File: src/rtl/axis_fifo_pkg.sv
// Shared sizing helpers for the AXI-Stream packet FIFO: byte-enable width and
// the width of one stored beat word {tlast, tkeep, tdata}.
package axis_fifo_pkg;

  localparam int DEF_DATA_WIDTH = 8;

  function automatic int keep_w(input int data_w);
    return data_w / 8;
  endfunction

  function automatic int word_w(input int data_w);
    return data_w + keep_w(data_w) + 1;
  endfunction

  localparam int DEF_WORD_W = word_w(DEF_DATA_WIDTH);

endpackage

File: src/rtl/axis_fifo_ram.sv
// Beat storage: one registered write port and one asynchronous read port.
// Contents are deliberately not reset; validity is tracked by the pointers.
module axis_fifo_ram
  import axis_fifo_pkg::*;
#(
  parameter int WORD_W     = DEF_WORD_W,
  parameter int ADDR_DEPTH = 4
) (
  input  logic                  clk_i,
  input  logic                  we_i,
  input  logic [ADDR_DEPTH-1:0] waddr_i,
  input  logic [WORD_W-1:0]     wdata_i,
  input  logic [ADDR_DEPTH-1:0] raddr_i,
  output logic [WORD_W-1:0]     rdata_o
);

  logic [WORD_W-1:0] mem_q [2**ADDR_DEPTH];

  always_ff @(posedge clk_i) begin
    if (we_i) mem_q[waddr_i] <= wdata_i;
  end

  assign rdata_o = mem_q[raddr_i];

endmodule

File: src/rtl/axis_pkt_fifo.sv
// AXI-Stream FIFO with cut-through or store-and-forward release, level and
// packet counters, and almost-full/almost-empty flags.
module axis_pkt_fifo
  import axis_fifo_pkg::*;
#(
  parameter int DATA_WIDTH       = 8,
  parameter int ADDR_DEPTH       = 4,
  parameter int PACKET_MODE      = 0,
  parameter int ALMOST_FULL_LVL  = (2**ADDR_DEPTH) - 2,
  parameter int ALMOST_EMPTY_LVL = 2
) (
  input  logic                            aclk,
  input  logic                            areset,
  input  logic [DATA_WIDTH-1:0]           s_tdata,
  input  logic [keep_w(DATA_WIDTH)-1:0]   s_tkeep,
  input  logic                            s_tvalid,
  output logic                            s_tready,
  input  logic                            s_tlast,
  output logic [DATA_WIDTH-1:0]           m_tdata,
  output logic [keep_w(DATA_WIDTH)-1:0]   m_tkeep,
  output logic                            m_tvalid,
  input  logic                            m_tready,
  output logic                            m_tlast,
  output logic [ADDR_DEPTH:0]             level,
  output logic [ADDR_DEPTH:0]             pkt_count,
  output logic                            almost_full,
  output logic                            almost_empty
);

  localparam int WORD_W = word_w(DATA_WIDTH);
  localparam logic [ADDR_DEPTH:0] DEPTH_C = (ADDR_DEPTH+1)'(2**ADDR_DEPTH);
  localparam logic [ADDR_DEPTH:0] ONE_C   = (ADDR_DEPTH+1)'(1);
  localparam logic [ADDR_DEPTH:0] AF_C    = (ADDR_DEPTH+1)'(ALMOST_FULL_LVL);
  localparam logic [ADDR_DEPTH:0] AE_C    = (ADDR_DEPTH+1)'(ALMOST_EMPTY_LVL);
  localparam logic                CUT_C   = (PACKET_MODE == 0);

  logic [ADDR_DEPTH:0] wr_ptr_q, wr_ptr_d;
  logic [ADDR_DEPTH:0] rd_ptr_q, rd_ptr_d;
  logic [ADDR_DEPTH:0] level_q, level_d;
  logic [ADDR_DEPTH:0] pkt_q, pkt_d;
  logic                bypass_q, bypass_d;
  logic                wr_en, rd_en, wr_last, rd_last;
  logic [WORD_W-1:0]   rd_word;

  assign s_tready = (level_q != DEPTH_C);
  // In store-and-forward mode a beat is released only once a whole packet is
  // stored, or when an over-long packet has filled the FIFO (bypass).
  assign m_tvalid = (level_q != '0) & (CUT_C | (pkt_q != '0) | bypass_q);
  assign wr_en    = s_tvalid & s_tready;
  assign rd_en    = m_tvalid & m_tready;
  assign wr_last  = wr_en & s_tlast;
  assign rd_last  = rd_en & m_tlast;

  assign {m_tlast, m_tkeep, m_tdata} = rd_word;
  assign level        = level_q;
  assign pkt_count    = pkt_q;
  assign almost_full  = (level_q >= AF_C);
  assign almost_empty = (level_q <= AE_C);

  always_comb begin
    wr_ptr_d = wr_ptr_q;
    rd_ptr_d = rd_ptr_q;
    level_d  = level_q;
    pkt_d    = pkt_q;
    bypass_d = bypass_q;
    if (wr_en) wr_ptr_d = wr_ptr_q + ONE_C;
    if (rd_en) rd_ptr_d = rd_ptr_q + ONE_C;
    if (wr_en && !rd_en)      level_d = level_q + ONE_C;
    else if (rd_en && !wr_en) level_d = level_q - ONE_C;
    if (wr_last && !rd_last)      pkt_d = pkt_q + ONE_C;
    else if (rd_last && !wr_last) pkt_d = pkt_q - ONE_C;
    if (level_q == DEPTH_C && pkt_q == '0) bypass_d = 1'b1;
    else if (rd_last)                      bypass_d = 1'b0;
  end

  always_ff @(posedge aclk) begin
    if (areset) begin
      wr_ptr_q <= '0;
      rd_ptr_q <= '0;
      level_q  <= '0;
      pkt_q    <= '0;
      bypass_q <= 1'b0;
    end else begin
      wr_ptr_q <= wr_ptr_d;
      rd_ptr_q <= rd_ptr_d;
      level_q  <= level_d;
      pkt_q    <= pkt_d;
      bypass_q <= bypass_d;
    end
  end

  axis_fifo_ram #(
    .WORD_W     (WORD_W),
    .ADDR_DEPTH (ADDR_DEPTH)
  ) u_ram (
    .clk_i   (aclk),
    .we_i    (wr_en),
    .waddr_i (wr_ptr_q[ADDR_DEPTH-1:0]),
    .wdata_i ({s_tlast, s_tkeep, s_tdata}),
    .raddr_i (rd_ptr_q[ADDR_DEPTH-1:0]),
    .rdata_o (rd_word)
  );

endmodule

File: config.mk
export PLATFORM = ihp-sg13g2
export DESIGN_NAME = axis_pkt_fifo
export DESIGN_NICKNAME = d
export VERILOG_FILES = /design/src/rtl/axis_fifo_pkg.sv /design/src/rtl/axis_fifo_ram.sv /design/src/rtl/axis_pkt_fifo.sv
export SDC_FILE = /design/constraint.sdc
export NUM_CORES = 1
export LEC_CHECK = 0
export BUFFER_PORTS_ARGS = -buffer_cell sg13g2_buf_2
export CAP_MARGIN = 10
export CORE_MARGIN = 25
export CORE_UTILIZATION = 55
export DETAILED_ROUTE_END_ITERATION = 12
export PLACE_DENSITY = 0.78
export SETUP_SLACK_MARGIN = 0.2
export SYNTH_ARGS = -nofsm -noshare
export SYNTH_HDL_FRONTEND = slang
export SYNTH_HIERARCHICAL = 1
export SYNTH_SLANG_ARGS = --single-unit
File: constraint.sdc
create_clock -name aclk -period 1.65 [get_ports aclk]
set_input_delay 0.0825 -clock aclk [delete_from_list [all_inputs] [get_ports aclk]]
set_output_delay 0.0825 -clock aclk [all_outputs]
set_load 0.01 [all_outputs]
File: ihp-sg13g2_excerpts/config.mk
# From ihp-sg13g2/config.mk (excerpt)
# A value set with ?= is a default, which the design's own settings replace.
export DONT_USE_CELLS += \
sg13g2_lgcp_1 \
sg13g2_sighold \
sg13g2_slgcp_1 \
sg13g2_dfrbp_2
export IO_PLACER_V ?= Metal2
export IO_PLACER_H ?= Metal3
export MIN_ROUTING_LAYER    ?= Metal2
export MAX_ROUTING_LAYER    ?= Metal5
File: ihp-sg13g2_excerpts/tech.lef
# From ihp-sg13g2/lef/sg13g2_tech.lef (excerpt)
LAYER Metal2
  TYPE ROUTING ;
  DIRECTION VERTICAL ;
  PITCH 0.48 ;
  WIDTH 0.20 ;
END Metal2
LAYER Metal3
  TYPE ROUTING ;
  DIRECTION HORIZONTAL ;
  PITCH 0.42 ;
  WIDTH 0.20 ;
END Metal3
LAYER Metal4
  TYPE ROUTING ;
  DIRECTION VERTICAL ;
  PITCH 0.48 ;
  WIDTH 0.20 ;
END Metal4
LAYER Metal5
  TYPE ROUTING ;
  DIRECTION HORIZONTAL ;
  PITCH 0.42 ;
  WIDTH 0.20 ;
END Metal5
# From ihp-sg13g2/lef/sg13g2_stdcell.lef (excerpt)
SITE CoreSite
  CLASS CORE ;
  SIZE 0.48 BY 3.78 ;
END CoreSite
File: ihp-sg13g2_excerpts/setRC.tcl
# From ihp-sg13g2/setRC.tcl (excerpt)
# Resistance in kohm and capacitance in pF, per um of wire. Final timing uses extracted values instead.
set_layer_rc -layer Metal2 -resistance 2.53519E-03 -capacitance 1.69121E-04
set_layer_rc -layer Metal3 -resistance 1.54329E-03 -capacitance 1.82832E-04
set_layer_rc -layer Metal4 -resistance 6.31424E-04 -capacitance 1.66454E-04
set_layer_rc -layer Metal5 -resistance 6.84051E-04 -capacitance 8.57431E-05
set_wire_rc -signal -resistance 2.07259E-03 -capacitance 1.73072E-04
set_wire_rc -clock -resistance 2.48603E-03 -capacitance 1.44812E-04
File: ihp-sg13g2_excerpts/cells.lib
/* Parts of the Liberty data used for synthesis and timing (excerpt, values as in the source). It
   holds, for a selection of cell families, the type with the most instances after synthesis (run
   1). It also covers part of the worst setup path after synthesis (run 1). Delay tables are given
   for some arcs of that path. Where several tables fit an arc's edges, the slowest sets its delay;
   tables that set no delay on this path are left out. Everything else is left out. */
/* ihp-sg13g2/lib/sg13g2_stdcell_typ_1p20V_25C.lib */
library (sg13g2_stdcell_typ_1p20V_25C) {
  delay_model : table_lookup;
  capacitive_load_unit (1,pf);
  leakage_power_unit : "1pW";
  time_unit : "1ns";
  voltage_unit : "1V";
  nom_temperature : 25;
  nom_voltage : 1.2;
  operating_conditions (sg13g2_stdcell_typ_1p20V_25C) {
    process : 1;
    temperature : 25;
    voltage : 1.2;
  }
  lu_table_template (TIMING_DELAY_7x7ds1) {
    variable_1 : input_net_transition;
    variable_2 : total_output_net_capacitance;
  }
  cell (sg13g2_a22oi_1) {
    area : 10.8486;
    pin (Y) {
      direction : "output";
      function : "!((A1*A2)+(B1*B2))";
      timing () {
        related_pin : "A2";
        timing_sense : negative_unate;
        timing_type : combinational;
        when : "(A1 * B1)";
        cell_rise (TIMING_DELAY_7x7ds1) {
          index_1 ("0.0186, 0.0966, 0.174, 0.3294, 0.6408, 1.263, 2.5074");
          index_2 ("0.001, 0.0234, 0.039, 0.0648, 0.108, 0.18, 0.3");
          values ( \
            "0.0613914, 0.19217, 0.281642, 0.430346, 0.678371, 1.09188, 1.78201", \
            "0.0914372, 0.225951, 0.315976, 0.46448, 0.713476, 1.12657, 1.81727", \
            "0.110246, 0.254308, 0.345001, 0.493732, 0.742196, 1.15669, 1.84546", \
            "0.135567, 0.304329, 0.400462, 0.552075, 0.801306, 1.21529, 1.90483", \
            "0.166234, 0.383976, 0.495571, 0.660718, 0.918833, 1.33579, 2.02576", \
            "0.19977, 0.497113, 0.636707, 0.833165, 1.12242, 1.56313, 2.26241", \
            "0.24372, 0.647254, 0.836079, 1.09066, 1.4424, 1.95054, 2.70573" \
          );
        }
      }
    }
    pin (A1) {
      direction : "input";
      capacitance : 0.00310361;
    }
    pin (A2) {
      direction : "input";
      capacitance : 0.00309569;
    }
    pin (B1) {
      direction : "input";
      capacitance : 0.00303787;
    }
    pin (B2) {
      direction : "input";
      capacitance : 0.00301539;
    }
  }
  cell (sg13g2_buf_1) {
    area : 7.2576;
    cell_leakage_power : 110.317;
    pin (X) {
      direction : "output";
      function : "A";
    }
    pin (A) {
      direction : "input";
      capacitance : 0.00226339;
    }
  }
  cell (sg13g2_buf_2) {
    area : 9.072;
    pin (X) {
      direction : "output";
      function : "A";
      timing () {
        related_pin : "A";
        timing_sense : positive_unate;
        timing_type : combinational;
        cell_rise (TIMING_DELAY_7x7ds1) {
          index_1 ("0.0186, 0.0966, 0.174, 0.3294, 0.6408, 1.263, 2.5074");
          index_2 ("0.001, 0.0468, 0.078, 0.1296, 0.216, 0.36, 0.6");
          values ( \
            "0.0560683, 0.126202, 0.169967, 0.241918, 0.362315, 0.562233, 0.895548", \
            "0.0935084, 0.164723, 0.20844, 0.280341, 0.400506, 0.601202, 0.934418", \
            "0.117733, 0.190429, 0.234213, 0.306203, 0.42641, 0.626761, 0.960431", \
            "0.152792, 0.229717, 0.272788, 0.344359, 0.46425, 0.664215, 0.997503", \
            "0.200937, 0.287749, 0.330368, 0.401223, 0.520785, 0.719891, 1.05289", \
            "0.26609, 0.368462, 0.411913, 0.48229, 0.601108, 0.800279, 1.13212", \
            "0.354724, 0.48041, 0.528316, 0.600564, 0.719995, 0.917843, 1.24889" \
          );
        }
      }
    }
    pin (A) {
      direction : "input";
      capacitance : 0.00261926;
    }
  }
  cell (sg13g2_dfrbpq_1) {
    area : 48.9888;
    cell_leakage_power : 510.516;
    pin (Q) {
      direction : "output";
      function : "IQ";
    }
    pin (CLK) {
      direction : "input";
      capacitance : 0.00276968;
    }
    pin (D) {
      direction : "input";
      capacitance : 0.00141962;
    }
    pin (RESET_B) {
      direction : "input";
      capacitance : 0.00508666;
    }
    ff (IQ,IQN) {
      clear : "RESET_B'";
      clocked_on : "CLK";
      next_state : "D";
    }
  }
  cell (sg13g2_mux2_1) {
    area : 18.144;
    cell_leakage_power : 246.339;
    pin (X) {
      direction : "output";
      function : "(!S*A0)+(S*A1)";
    }
    pin (A0) {
      direction : "input";
      capacitance : 0.00278055;
    }
    pin (A1) {
      direction : "input";
      capacitance : 0.00288461;
    }
    pin (S) {
      direction : "input";
      capacitance : 0.00505031;
    }
  }
  cell (sg13g2_nand2_1) {
    area : 7.2576;
    pin (Y) {
      direction : "output";
      function : "!(A*B)";
      timing () {
        related_pin : "B";
        timing_sense : negative_unate;
        timing_type : combinational;
        cell_rise (TIMING_DELAY_7x7ds1) {
          index_1 ("0.0186, 0.0966, 0.174, 0.3294, 0.6408, 1.263, 2.5074");
          index_2 ("0.001, 0.0234, 0.039, 0.0648, 0.108, 0.18, 0.3");
          values ( \
            "0.0264791, 0.090237, 0.133536, 0.204924, 0.324401, 0.523744, 0.855106", \
            "0.0522366, 0.133473, 0.178013, 0.249646, 0.36911, 0.568743, 0.899858", \
            "0.0659379, 0.1681, 0.217453, 0.29175, 0.411651, 0.610547, 0.942475", \
            "0.0840519, 0.222351, 0.284003, 0.369849, 0.497313, 0.699015, 1.03054", \
            "0.106256, 0.301444, 0.384298, 0.495999, 0.649235, 0.869541, 1.20945", \
            "0.131124, 0.403961, 0.522651, 0.673976, 0.877915, 1.15026, 1.53505", \
            "0.154918, 0.530652, 0.699457, 0.919187, 1.20134, 1.57142, 2.06205" \
          );
        }
      }
    }
    pin (A) {
      direction : "input";
      capacitance : 0.00288593;
    }
    pin (B) {
      direction : "input";
      capacitance : 0.00297812;
    }
  }
  cell (sg13g2_nor2_1) {
    area : 7.2576;
    cell_leakage_power : 82.9235;
    pin (Y) {
      direction : "output";
      function : "!(A+B)";
    }
    pin (A) {
      direction : "input";
      capacitance : 0.00304068;
    }
    pin (B) {
      direction : "input";
      capacitance : 0.00291906;
    }
  }
}
# Word level (Yosys, flattened, before mapping)
# Memory sizes are Yosys's and may differ from the RTL's. A register that Yosys moved wholly into a read port is not among the register bits.
# Index checks and enable logic that the tools add are counted.
[word_totals] reg_bits=20 latchBits=0 ram_bits=160 rom_bits=0 in_bits=14 output_inout_bits=24 word_cells=37 mem_count=1
[mem_list] name="u_ram.mem_q" words=16 width=10 rd=1 rd_ports_with_merged_regs=1 write_ports=1 line="axis_fifo_ram.sv:17" source="logic [WORD_W-1:0] mem_q [2**ADDR_DEPTH];"
[classes] n_addsub=6 mul=0 div=0 magnitude_cmp=2 n_eq_ne=1 shift=0 n_mux=8 bitwise=4 n_reduce_logical=11
[ops] operator="$add A5 B1 Y5 const B" count=4
[ops] operator="$mux W5" count=4
[ops] operator="$sub A5 B1 Y5 const B" count=2
[ops] operator="$mux W4" count=2
[ops] operator="$ge A5 B4 Y1 const B" count=1
[ops] operator="$le A5 B2 Y1 const B" count=1
[ops] operator="$ne A5 B5 Y1 const B" count=1
[ops] operator="$reduce_bool A5 Y1" count=1
[ops] operator="$and A1 B1 Y1" count=4
[ops] operator="$logic_and A1 B1 Y1" count=4
[ops] operator="$logic_not A1 Y1" count=4
[ops] operator="$reduce_bool A2 Y1" count=2
[ops] operator="$mux W1" count=2

# Logic depth before layout (Yosys ltp)
# Gate-level depths: netlist (run 1).
[logic_depth] depth_word=7 ltp_mapped=10 ltp_nobuf=8

# Hierarchy
# The synthesis (run 1) kept the hierarchy.
[modules_own_cells] module="axis_fifo_ram" n_inst=1 cells_per_inst=471 area_per_inst_um2=13536.5
[modules_own_cells] module="axis_pkt_fifo" n_inst=1 cells_per_inst=131 area_per_inst_um2=2030.2

# Worst setup path before layout (run 1)
# No wires, ideal clock.
[synth_timing] kind="flip-flop to flip-flop" startpoint="register, netlist name rd_ptr_q[2]" endpoint="register pkt_q[1], in the netlist pkt_count[1]" setup_time_ns=0.122 t_arrival_ns=1.376 setup_slack_ns=0.152 stages_incl_launch_ff=11 path_buffers=2 period_less_slack_ns=1.498 cell_sequence="dfrbpq_1 -> buf_2 -> buf_4 -> mux4_1 -> a22oi_1 -> nand2_1 -> nand2_1 -> nand2_1 -> a21oi_1 -> mux2_1 -> mux2_1"
[synth_rtl] item="end signal: assignment" line="axis_pkt_fifo.sv:87" source="pkt_q <= pkt_d;"
[synth_rtl] item="end: declaration" line="axis_pkt_fifo.sv:40" source="logic [ADDR_DEPTH:0] pkt_q, pkt_d;"

# The excerpt's cells in the synthesized netlist (run 1)
[synth_cells_by_type] lib_cell="dfrbpq_1" count=178 total_area_um2=8720.0
[synth_cells_by_type] lib_cell="mux2_1" count=156 total_area_um2=2830.5
[synth_cells_by_type] lib_cell="nor2_1" count=32 total_area_um2=232.2
[synth_cells_by_type] lib_cell="buf_1" count=30 total_area_um2=217.7
[synth_cells_by_type] lib_cell="a22oi_1" count=24 total_area_um2=260.4
[synth_cells_by_type] lib_cell="nand2_1" count=22 total_area_um2=159.7
[synth_cells_by_type] lib_cell="buf_2" count=6 total_area_um2=54.4
[synth_cells_by_type] lib_cell="types not in the excerpt (26)" count=154 total_area_um2=3091.7
[synth_cells_by_type] lib_cell="all cells" count=602 total_area_um2=15566.6

# Worst setup path after synthesis (run 1), arc by arc
# No wires, ideal clock.
[synth_path_start] kind="flip-flop to flip-flop" launch_clk_at_ns=0.0000
[synth_path_arcs] lib_cell="dfrbpq_1" arc="CLK to Q" edge_in_out="rise to rise" input_slew_ns=0.0000 load_cap_pF=0.0116 arc_delay_ns=0.1781
[synth_path_arcs] lib_cell="buf_2" arc="A to X" edge_in_out="rise to rise" input_slew_ns=0.0578 load_cap_pF=0.0127 arc_delay_ns=0.0929
[synth_path_arcs] lib_cell="buf_4" arc="A to X" edge_in_out="rise to rise" input_slew_ns=0.0391 load_cap_pF=0.0983 arc_delay_ns=0.1610
[synth_path_arcs] lib_cell="mux4_1" arc="S0 to X" edge_in_out="rise to fall" input_slew_ns=0.1118 load_cap_pF=0.0030 arc_delay_ns=0.2468
[synth_path_arcs] lib_cell="a22oi_1" arc="A2 to Y" edge_in_out="fall to rise" input_slew_ns=0.0391 load_cap_pF=0.0031 arc_delay_ns=0.0816
[synth_path_arcs] lib_cell="nand2_1" arc="B to Y" edge_in_out="rise to fall" input_slew_ns=0.0706 load_cap_pF=0.0153 arc_delay_ns=0.1164
[synth_path_arcs] lib_cell="nand2_1" arc="B to Y" edge_in_out="fall to rise" input_slew_ns=0.1027 load_cap_pF=0.0151 arc_delay_ns=0.1053
[synth_path_arcs] lib_cell="nand2_1" arc="B to Y" edge_in_out="rise to fall" input_slew_ns=0.0864 load_cap_pF=0.0030 arc_delay_ns=0.0658
[synth_path_arcs] lib_cell="a21oi_1" arc="A2 to Y" edge_in_out="fall to rise" input_slew_ns=0.0372 load_cap_pF=0.0029 arc_delay_ns=0.0731
[synth_path_arcs] lib_cell="mux2_1" arc="A1 to X" edge_in_out="rise to rise" input_slew_ns=0.0619 load_cap_pF=0.0051 arc_delay_ns=0.1058
[synth_path_arcs] lib_cell="mux2_1" arc="S to X" edge_in_out="rise to fall" input_slew_ns=0.0412 load_cap_pF=0.0014 arc_delay_ns=0.1495
[synth_capture] t_arrival_ns=1.3762 required_ns=1.5282 setup_slack_ns=0.1520

==> results of run 1 <==
-- how the worst max path moves through the flow --
stage | from | to | slack [ns] | cells after the start
after floorplan | rd_ptr_q[0] | pkt_count[1] | 0.20 | 10
after global placement | rd_ptr_q[2] | m_tdata[7] | 0.10 | 6
after detailed placement | rd_ptr_q[2] | m_tdata[2] | 0.09 | 6
after CTS | rd_ptr_q[0] | m_tdata[2] | 0.19 | 6
after global routing | rd_ptr_q[0] | m_tdata[5] | 0.14 | 6
final | rd_ptr_q[0] | m_tdata[2] | 0.22 | 6
-- flip-flops by register name, indices dropped and copies added, names as in the netlist --
register / count
wr_ptr_q: 4
level: 5
rd_ptr_q: 4
u_ram/mem_q: 160
pkt_count: 5
-- worst register-to-register path, stage delays in order (launching register included) --
cell and delay, ns:
dfrbpq_2 0.22, buf_4 0.13, mux4_1 0.23, a22oi_1 0.13, nand2_2 0.10, nand2_2 0.08, nand2_1 0.07, a21oi_1 0.09
mux2_1 0.12, mux2_1 0.15
-- routing by layer --
metal | up-vias | GRT usage | wire, um
Metal3 | 107 | 0.128 | 12100
Metal2 | 2515 | 0.194 | 14900
Metal1 | 2832 | - | -
Metal4 | 2 | 0.00359 | 829
Metal5 | - | 0 | 7
-- area by class of cell --
type | count | share of cell area
inverters | 5 | 0.00141
multi-input cells | 358 | 0.316
clock buffers | 49 | 0.0781
repair buffers | 145 | 0.0803
tie cells | 178 | 0.0671
clock inverters | 14 | 0.00396
flip-flops and latches | 178 | 0.453
-- cells by family after synthesis --
| logic type | count (synthesis) | synth area share |
|---|---|---|
| and+or+nand+nor | 95 | 0.0535 |
| xor gates and xnor gates | 16 | 0.0149 |
| DFF | 178 | 0.560 |
| AOI/OAI and AO/OA | 41 | 0.0273 |
| other | 2 | 0.000932 |
| buffers and inverters | 64 | 0.0506 |
| muxes | 206 | 0.293 |
-- synth_stat cells (4+ instances only) --
library cell	count	area share
buf_1	30	0.014
a22oi_1	24	0.017
mux4_1	40	0.098
mux2_1	156	0.18
nand4_1	4	0.0028
dfrbpq_1	178	0.56
xor2_1	9	0.0084
a21oi_1	9	0.0052
buf_4	6	0.0056
and2_1	5	0.0029
xnor2_1	7	0.0065
nand3_1	7	0.0041
o21ai_1	6	0.0035
buf_2	6	0.0035
buf_8	17	0.026
nor3_1	4	0.0023
inv_1	5	0.0017
mux2_2	10	0.013
nand2_1	22	0.010
nand2b_1	4	0.0023
nor2b_1	4	0.0023
nor2_1	32	0.015
-- where the power goes --
group	internal [mW]	total [mW]	switching [mW]
Clock	2.90	4.27	1.37
Combinational	0.982	1.72	0.741
Sequential	6.47	6.67	0.193
Total	10.4	12.7	2.30
-- repair_timing --
action,4_1_cts,5_1_grt
setup endpoints to repair,32,60
gates resized for setup,53,11
setup buffers,8,4
hold buffers,9,0
endpoints found under the hold margin,21,0
pin swaps,6,12
==> out/metrics.yaml, run 1 <==
worst_setup_path:
  cpPeakStageDelay_ns: 0.25
  worstReg2RegStart: "rd_ptr_q[2]"
  path_delay_family: "buffers and inverters"
  rr_worst_depth: 9
  path_class: "reg -> out"
  crit_path_end_kind: "primary output"
  required_ns: 1.57
  worstPathArrival_ns: 1.35
  cp-start-kind: "flop"
  r2r-end: "pkt_count[1]"
  path_cells: "buf_8 > buf_16 > mux4_1 > a22oi_1 > nand2_1 > buf_2"
  timing.critical_path.buf_inv: 3
  critPathMaxFanout: 4
  r2r_slack_ns: 0.23
  crit_slowest_cell: "mux4_1"
global_route:
  grt_use_total: 0.0794
  grt_pass1_vias: 6055
  antenna_found_initial: 0
  grt_pass1_wl_um: 43200
  grt_overflow_total: 0
  grt_max_degree: 17
min_path:
  hold-path-endpoint: "level[1]"
  holdPathStages: 5
  hp-class: "in -> reg"
  worstHoldStart: "m_tready"
layout:
  most-common-layout-cells: "178 x tiehi, 175 x dfrbpq_1, 156 x mux2_1"
  fillCellCount: 1166
  fin_cells: 927
  syn_to_final_growth_pct: 23.7
  antennaDiodeCount: 0
  layout_commonest_cell: "tiehi"
  post-route-util: 0.691
  layout.nets: 929
  multiInputGateArea_sq_um: 6080
  drive_above_1_share: 0.165
  register_area_sq_um: 8730
  design_area_sq_um: 19300
detailed_routing:
  wire_per_inst_um: 30.1
  drtIter0Drc: 252
  vias_per_cell: 5.89
  ant_nets: 0
  drc: 0
  routed_wl_um: 27900
  vias: 5456
  dr.pass1.iters: 4
timing:
  max_freq_ghz: 0.700
  fin_tns_setup_ns: 0
  worstMarginPinSlew_ns: 0.247
  drv_fanout: 1
  timing.final.crit_share: 0.866
  maxSlewViolCount: 0
  relSlewSlack: 0.902
  skew_ns: 0.00453
  setup_ws_ns: 0.221
  timing_hold_violations_final: 0
  holdWs_ns: 0.0388
  fin_crit_ns: 1.43
  rsz0062_at_grt: "true"
  finalSetupViolCount: 0
placement:
  port_buffers: 37
  dpl-instance-area_sq_um: 17100
  place_ws_ns: 0.0876
  place_inst: 843
  place_congestion: 0.508
  dp_hpwl_um: 20500
power:
  leakage_nw: 685
  power_density_nw_per_um2: 658
  totalPowerFinal_mw: 12.7
  ir_worst_vdd_v: 0.00832
outcome:
  outcome: "finished with violations"
  violations: "fanout limit"
logic_synthesis:
  synth.distinct_cells: 33
  synthesis.area_sq_um: 15600
  synth_ff_type: "dfrbpq_1"
  ys_seq_area_frac: 0.560
  synthCells: 602
  ys_warn_count: 4
  syn_avg_cell_area_sq_um: 25.9
  ys_seq_elements: 178
clocking:
  htree_levels: 5
  cts_root_buf: "buf_8"
  cts_buffer_depth: 3
  clk_pin_slew_worst_paths_ns: 0.03
  numCtsBuffers: 49
  cts_tree: "done"
  worstSkewPairLatency_ns: 0.37
  cts_num_sinks: 178
die:
  coreArea_sq_um: 27900
  die_height_um: 218
  n_tap_cell: 0
  rows: 44
  die_area_sq_um: 47600
  start_util: 0.559
  chipWidth_um: 218
  ios: 38
run:
  drv_cap: 0
No activity file was read; power rests on OpenSTA's default activity.
==> inputs of run 2 (changes only) <==
Settings changed: CORE_UTILIZATION 55 to 45, PLACE_DENSITY 0.78 to 0.67, SYNTH_HIERARCHICAL 1 to unset.
==> run 2 against run 1 <==
The run still ends with fanout limit unresolved. First-iteration DRC count fell by 3.2%. Clock power barely moved. Sequential cell count grew 4. Via count is 3.4% lower. Cell count shrank 1.5%. Clock skew increased by 0.00073 ns. Clock-buffer cell count unchanged. Synthesized area up 0.51%. Sequential power grew 3.3%. Critical path depth unchanged. Fmax shrank 3.1%. Die area rose by 17%.
==> out/metrics.yaml, run 2 <==
worst_setup_path:
  rr_worst_depth: 10
  worstPathArrival_ns: 1.39
  crit_path_end_kind: "primary output"
  path_delay_family: "multiplexers"
  worst-path-stages: 6
  required_ns: 1.57
  cpPeakStageDelay_ns: 0.23
  r2r_slack_ns: 0.19
  path_cells: "buf_2 > buf_8 > buf_16 > mux4_1 > mux4_1 > buf_8"
  critPathMaxFanout: 8
  timing.critical_path.buf_inv: 4
  crit_slowest_cell: "mux4_1"
  path_class: "reg -> out"
  r2r-end: "pkt_count[2]"
  cp-start-kind: "flop"
logic_synthesis:
  synth_top_area_frac: 0.570
  ys_seq_area_frac: 0.570
  yosysTopAreaCell: "dfrbpq_1"
  ys_warn_count: 1
  ys_top_cells_by_count: "182 x dfrbpq_1, 169 x mux2_1, 47 x mux4_1"
  synthMostInstantiatedCell: "dfrbpq_1"
  synthesis.area_sq_um: 15600
  yosys-top-cells-area: "dfrbpq_1 57%, mux2_1 20%, mux4_1 11%, buf_4 1.5%, buf_1 1.3%"
  synthCells: 580
  syn_avg_cell_area_sq_um: 27.0
  ys_seq_elements: 182
  synth.distinct_cells: 30
  synth_ff_type: "dfrbpq_1"
global_route:
  antenna_found_initial: 0
  grt_use_total: 0.0685
  grt_pass1_vias: 5799
  grt_pass1_wl_um: 42700
  grt_max_degree: 17
  grt_overflow_total: 0
clocking:
  cts_tree: "done"
  numCtsBuffers: 49
  worstSkewPairLatency_ns: 0.37
  cts_num_sinks: 182
  clk_pin_slew_worst_paths_ns: 0.03
  cts_buffer_depth: 3
  htree_levels: 5
  cts_root_buf: "buf_8"
timing:
  drv_fanout: 1
  fin_tns_setup_ns: 0
  max_freq_ghz: 0.678
  timing.final.crit_share: 0.894
  relSlewSlack: 0.884
  maxSlewViolCount: 0
  skew_ns: 0.00526
  finalSetupViolCount: 0
  worstMarginPinSlew_ns: 0.291
  timing_hold_violations_final: 0
  holdWs_ns: 0.0832
  setup_ws_ns: 0.176
  rsz0062_at_grt: "true"
  fin_crit_ns: 1.47
detailed_routing:
  vias_per_cell: 5.77
  drt-metal2-wl_um: 15600
  drtIter0Drc: 244
  routed_wl_um: 28300
  wire_per_inst_um: 31.0
  vias: 5271
  wl_metal4_um: 551
  dr.pass1.iters: 4
  drc: 0
  wl_metal3_um: 12200
  ant_nets: 0
die:
  start_util: 0.464
  chipWidth_um: 236
  die_height_um: 236
  rows: 48
  ios: 38
  die_area_sq_um: 55900
  n_tap_cell: 0
  coreArea_sq_um: 33700
layout:
  regMostFlops: "u_ram.mem_q"
  most-common-layout-cells: "182 x tiehi, 177 x dfrbpq_1, 169 x mux2_1"
  largest_reg_flops: 160
  fillCellCount: 1631
  layout_commonest_cell: "tiehi"
  layout.nets: 919
  post-route-util: 0.582
  antennaDiodeCount: 0
  drive_above_1_share: 0.168
  syn_to_final_growth_pct: 25.5
placement:
  port_buffers: 37
  dp_hpwl_um: 20600
  place_congestion: 0.503
  place_ws_ns: 0.0971
run:
  drv_cap: 0
power:
  ir_worst_vdd_v: 0.00671
  leakage_nw: 1030
  power_density_nw_per_um2: 653
outcome:
  outcome: "finished with violations"
  violations: "fanout limit"
min_path:
  worstHoldStart: "s_tdata[5]"
  holdPathStages: 3
  hold-path-endpoint: "u_ram.mem_q[3][5]"
  hp-class: "in -> reg"
## run 2: worst max path at each step
stage / endpoint / slack, ns / startpoint
floorplan: level[3] / 0.34 / level[0]
global placement: u_ram.mem_q[11][2] / 0.12 / level[2]
detailed placement: u_ram.mem_q[11][2] / 0.1 / level[2]
CTS: m_tkeep / 0.12 / flop
global route: m_tkeep / 0.09 / flop
finish: m_tkeep / 0.18 / flop
## run 2: cell families (layout without fill, tap and decap cells)
family	count (synthesis)	in the layout	share of synthesized area
buffers and inverters	64	216	0.0465
and+or+nand+nor	85	85	0.0458
muxes	220	220	0.316
DFF	182	182	0.570
other	1	182	0.000464
AOI/OAI and AO/OA	14	14	0.00893
xor gates and xnor gates	14	14	0.0130
## run 2: worst register-to-register path: cells and delay by family, from the launching register on
family | cells | stage delay, ns
AOI/OAI and AO/OA | 2 | 0.18
and+or+nand+nor | 1 | 0.08
DFF | 1 | 0.20
buffers and inverters | 4 | 0.40
muxes | 3 | 0.50
## run 2: metal layers
metal   global-route usage  part of all wire
Metal2               0.169              0.55
Metal3               0.110              0.43
Metal4             0.00157             0.019
Metal5                   0           0.00039
## run 2: what timing repair did
item,in CTS,in global routing
hold endpoints to repair,25,0
hold buffers,11,0
setup buffers,15,14
pin swaps,5,3
gates resized for setup,48,41
cloned,0,0
setup endpoints to repair,108,135
## run 2: power by group
part,internal [mW],switching (mW)
registers,6.66,0.226
clock network,2.89,1.40
logic,0.953,0.675
total,10.5,2.30
## run 2: stage by stage
| stage | area (sq um) | power [mW] | cells |
|---|---|---|---|
| detailed placement | 17200 | 8.41 | 814 |
| CTS | 19300 | 12.8 | 899 |
| floorplan | 17000 | 7.96 | 761 |
| global placement | 17200 | 8.36 | 814 |
| global route | 19600 | 13.2 | 913 |
| finish | 19600 | 12.8 | 913 |
## run 2: layout make-up
| class | instances | area (sq um) | area share |
|---|---|---|---|
| Timing Repair Buffer | 149 | 1730 | 0.0884 |
| Inverter | 8 | 45.4 | 0.00231 |
| Clock inverter | 10 | 54.4 | 0.00277 |
| Clock buffer | 49 | 1500 | 0.0766 |
| Tie cell | 182 | 1320 | 0.0673 |
| Sequential cell | 182 | 8930 | 0.455 |
| Multi-Input combinational cell | 333 | 6050 | 0.308 |
==> inputs of run 3 (changes only) <==
Settings changed: CELL_PAD_IN_SITES_DETAIL_PLACEMENT set to 0, CELL_PAD_IN_SITES_GLOBAL_PLACEMENT set to 1, MAX_ROUTING_LAYER set to Metal4, PLACE_DENSITY 0.67 to unset, PLACE_DENSITY_LB_ADDON set to 0.2.
==> run 3 against run 2 <==
The flow still finishes with violations (fanout limit). Sequential power barely moved. Global-route usage up 2.6 points. Via count down 2.3%. Combinational power about the same. Routed wire length decreased by 0.85%. Die area unchanged. Critical path depth is 2 lower. Power about the same. Cell count fell by 1.4%. Largest cell class unchanged. Largest power group unchanged.
==> out/metrics.yaml, run 3 (synthesis gave the netlist of run 2 again) <==
min_path:
  hp-class: "in -> reg"
timing:
  fin_tns_setup_ns: 0
  timing_hold_violations_final: 0
  fin_crit_ns: 1.48
  max_freq_ghz: 0.677
  skew_ns: 0.00875
  finalSetupViolCount: 0
  rsz0062_at_grt: "true"
  relSlewSlack: 0.920
  maxSlewViolCount: 0
  worstMarginPinSlew_ns: 0.200
  drv_fanout: 1
  timing.final.crit_share: 0.895
detailed_routing:
  routed_wl_um: 28100
  wire_per_inst_um: 31.2
  vias_per_cell: 5.72
  drc: 0
  vias: 5151
  dr.pass1.iters: 4
  drtIter0Drc: 163
  ant_nets: 0
placement:
  dpl-instance-area_sq_um: 17200
  dp_hpwl_um: 20200
  place_congestion: 0.646
  port_buffers: 37
layout:
  regMostFlops: "u_ram.mem_q"
  register_area_sq_um: 8920
  layout.nets: 906
  fillCellCount: 1669
  multiInputGateArea_sq_um: 6030
  layout_commonest_cell: "tiehi"
  antennaDiodeCount: 0
  drive_above_1_share: 0.160
  syn_to_final_growth_pct: 24.8
  largest_reg_flops: 160
  design_area_sq_um: 19500
  most-common-layout-cells: "182 x tiehi, 180 x dfrbpq_1, 169 x mux2_1"
run:
  drv_cap: 0
die:
  coreArea_sq_um: 33700
  start_util: 0.464
  chipWidth_um: 236
  die_height_um: 236
  rows: 48
  die_area_sq_um: 55900
  ios: 38
  n_tap_cell: 0
worst_setup_path:
  crit_path_end_kind: "primary output"
  cp-start-kind: "flop"
  worstPathArrival_ns: 1.39
  path_class: "reg -> out"
  required_ns: 1.57
  critPathMaxFanout: 8
power:
  power_density_nw_per_um2: 656
  ir_worst_vdd_v: 0.00835
  leakage_nw: 1030
  totalPowerFinal_mw: 12.8
global_route:
  grt_overflow_total: 0
  grt_use_total: 0.0946
  antenna_found_initial: 0
  grt_max_degree: 17
  grt_pass1_wl_um: 42600
  grt_pass1_vias: 5726
clocking:
  cts_tree: "done"
  numCtsBuffers: 49
  cts_root_buf: "buf_8"
  htree_levels: 5
  clk_pin_slew_worst_paths_ns: 0.03
  cts_buffer_depth: 3
  cts_num_sinks: 182
  worstSkewPairLatency_ns: 0.38
outcome:
  outcome: "finished with violations"
  violations: "fanout limit"
-- run 3: power by group --
group	switching, mW	total (mW)	internal (mW)
registers	0.224	6.88	6.66
clock network	1.42	4.31	2.89
logic	0.660	1.61	0.952
-- run 3: layout make-up --
class / count / share of cell area
inverter: 8 / 0.00232
timing repair buffer: 136 / 0.0847
tie: 182 / 0.0676
clock inverter: 10 / 0.00279
clock buffer: 49 / 0.0770
sequential: 182 / 0.457
multi-input combinational: 333 / 0.309
-- run 3: metal layers --
metal,up-vias,global-route usage,wire (um)
Metal5,-,-,0
Metal4,0,0,357
Metal3,47,0.110,12400
Metal2,2364,0.169,15300
Metal1,2740,-,-
-- run 3: through the flow --
step | instances | hold WS, ns | util | worst slack, ns
CTS | 890 | 0.0231 | 0.570 | 0.136
global placement | 813 | 0.286 | 0.511 | 0.152
finish | 900 | 0.0432 | 0.579 | 0.173
detailed placement | 813 | 0.288 | 0.511 | 0.142
floorplan | 761 | 0.202 | - | 0.337
global route | 900 | 0.0298 | 0.579 | 0.116
-- run 3: critical path, cell delays in order, from the launching register on --
cell and delay (ns):
dfrbpq_2 0.23, buf_2 0.21, mux4_1 0.29, mux4_1 0.20
buf_2 0.09
-- run 3: path summary, 6_finish.rpt --
check                startpoint                 end  slack (ns)  cells after the start
max                        flop          m_tdata[2]        0.17                      4
max reg2reg                flop        pkt_count[1]        0.25                      8
min                    s_tvalid            level[1]        0.04                      5
min reg2reg  u_ram.mem_q[11][3]  u_ram.mem_q[11][3]        0.31                      1
-- run 3: timing repair --
action / CTS / global route
hold buffers: 12 / 0
pin swaps: 2 / 1
hold endpoints to repair: 26 / 0
setup buffers: 6 / 10
setup endpoints to repair: 74 / 80
gates resized for setup: 32 / 20
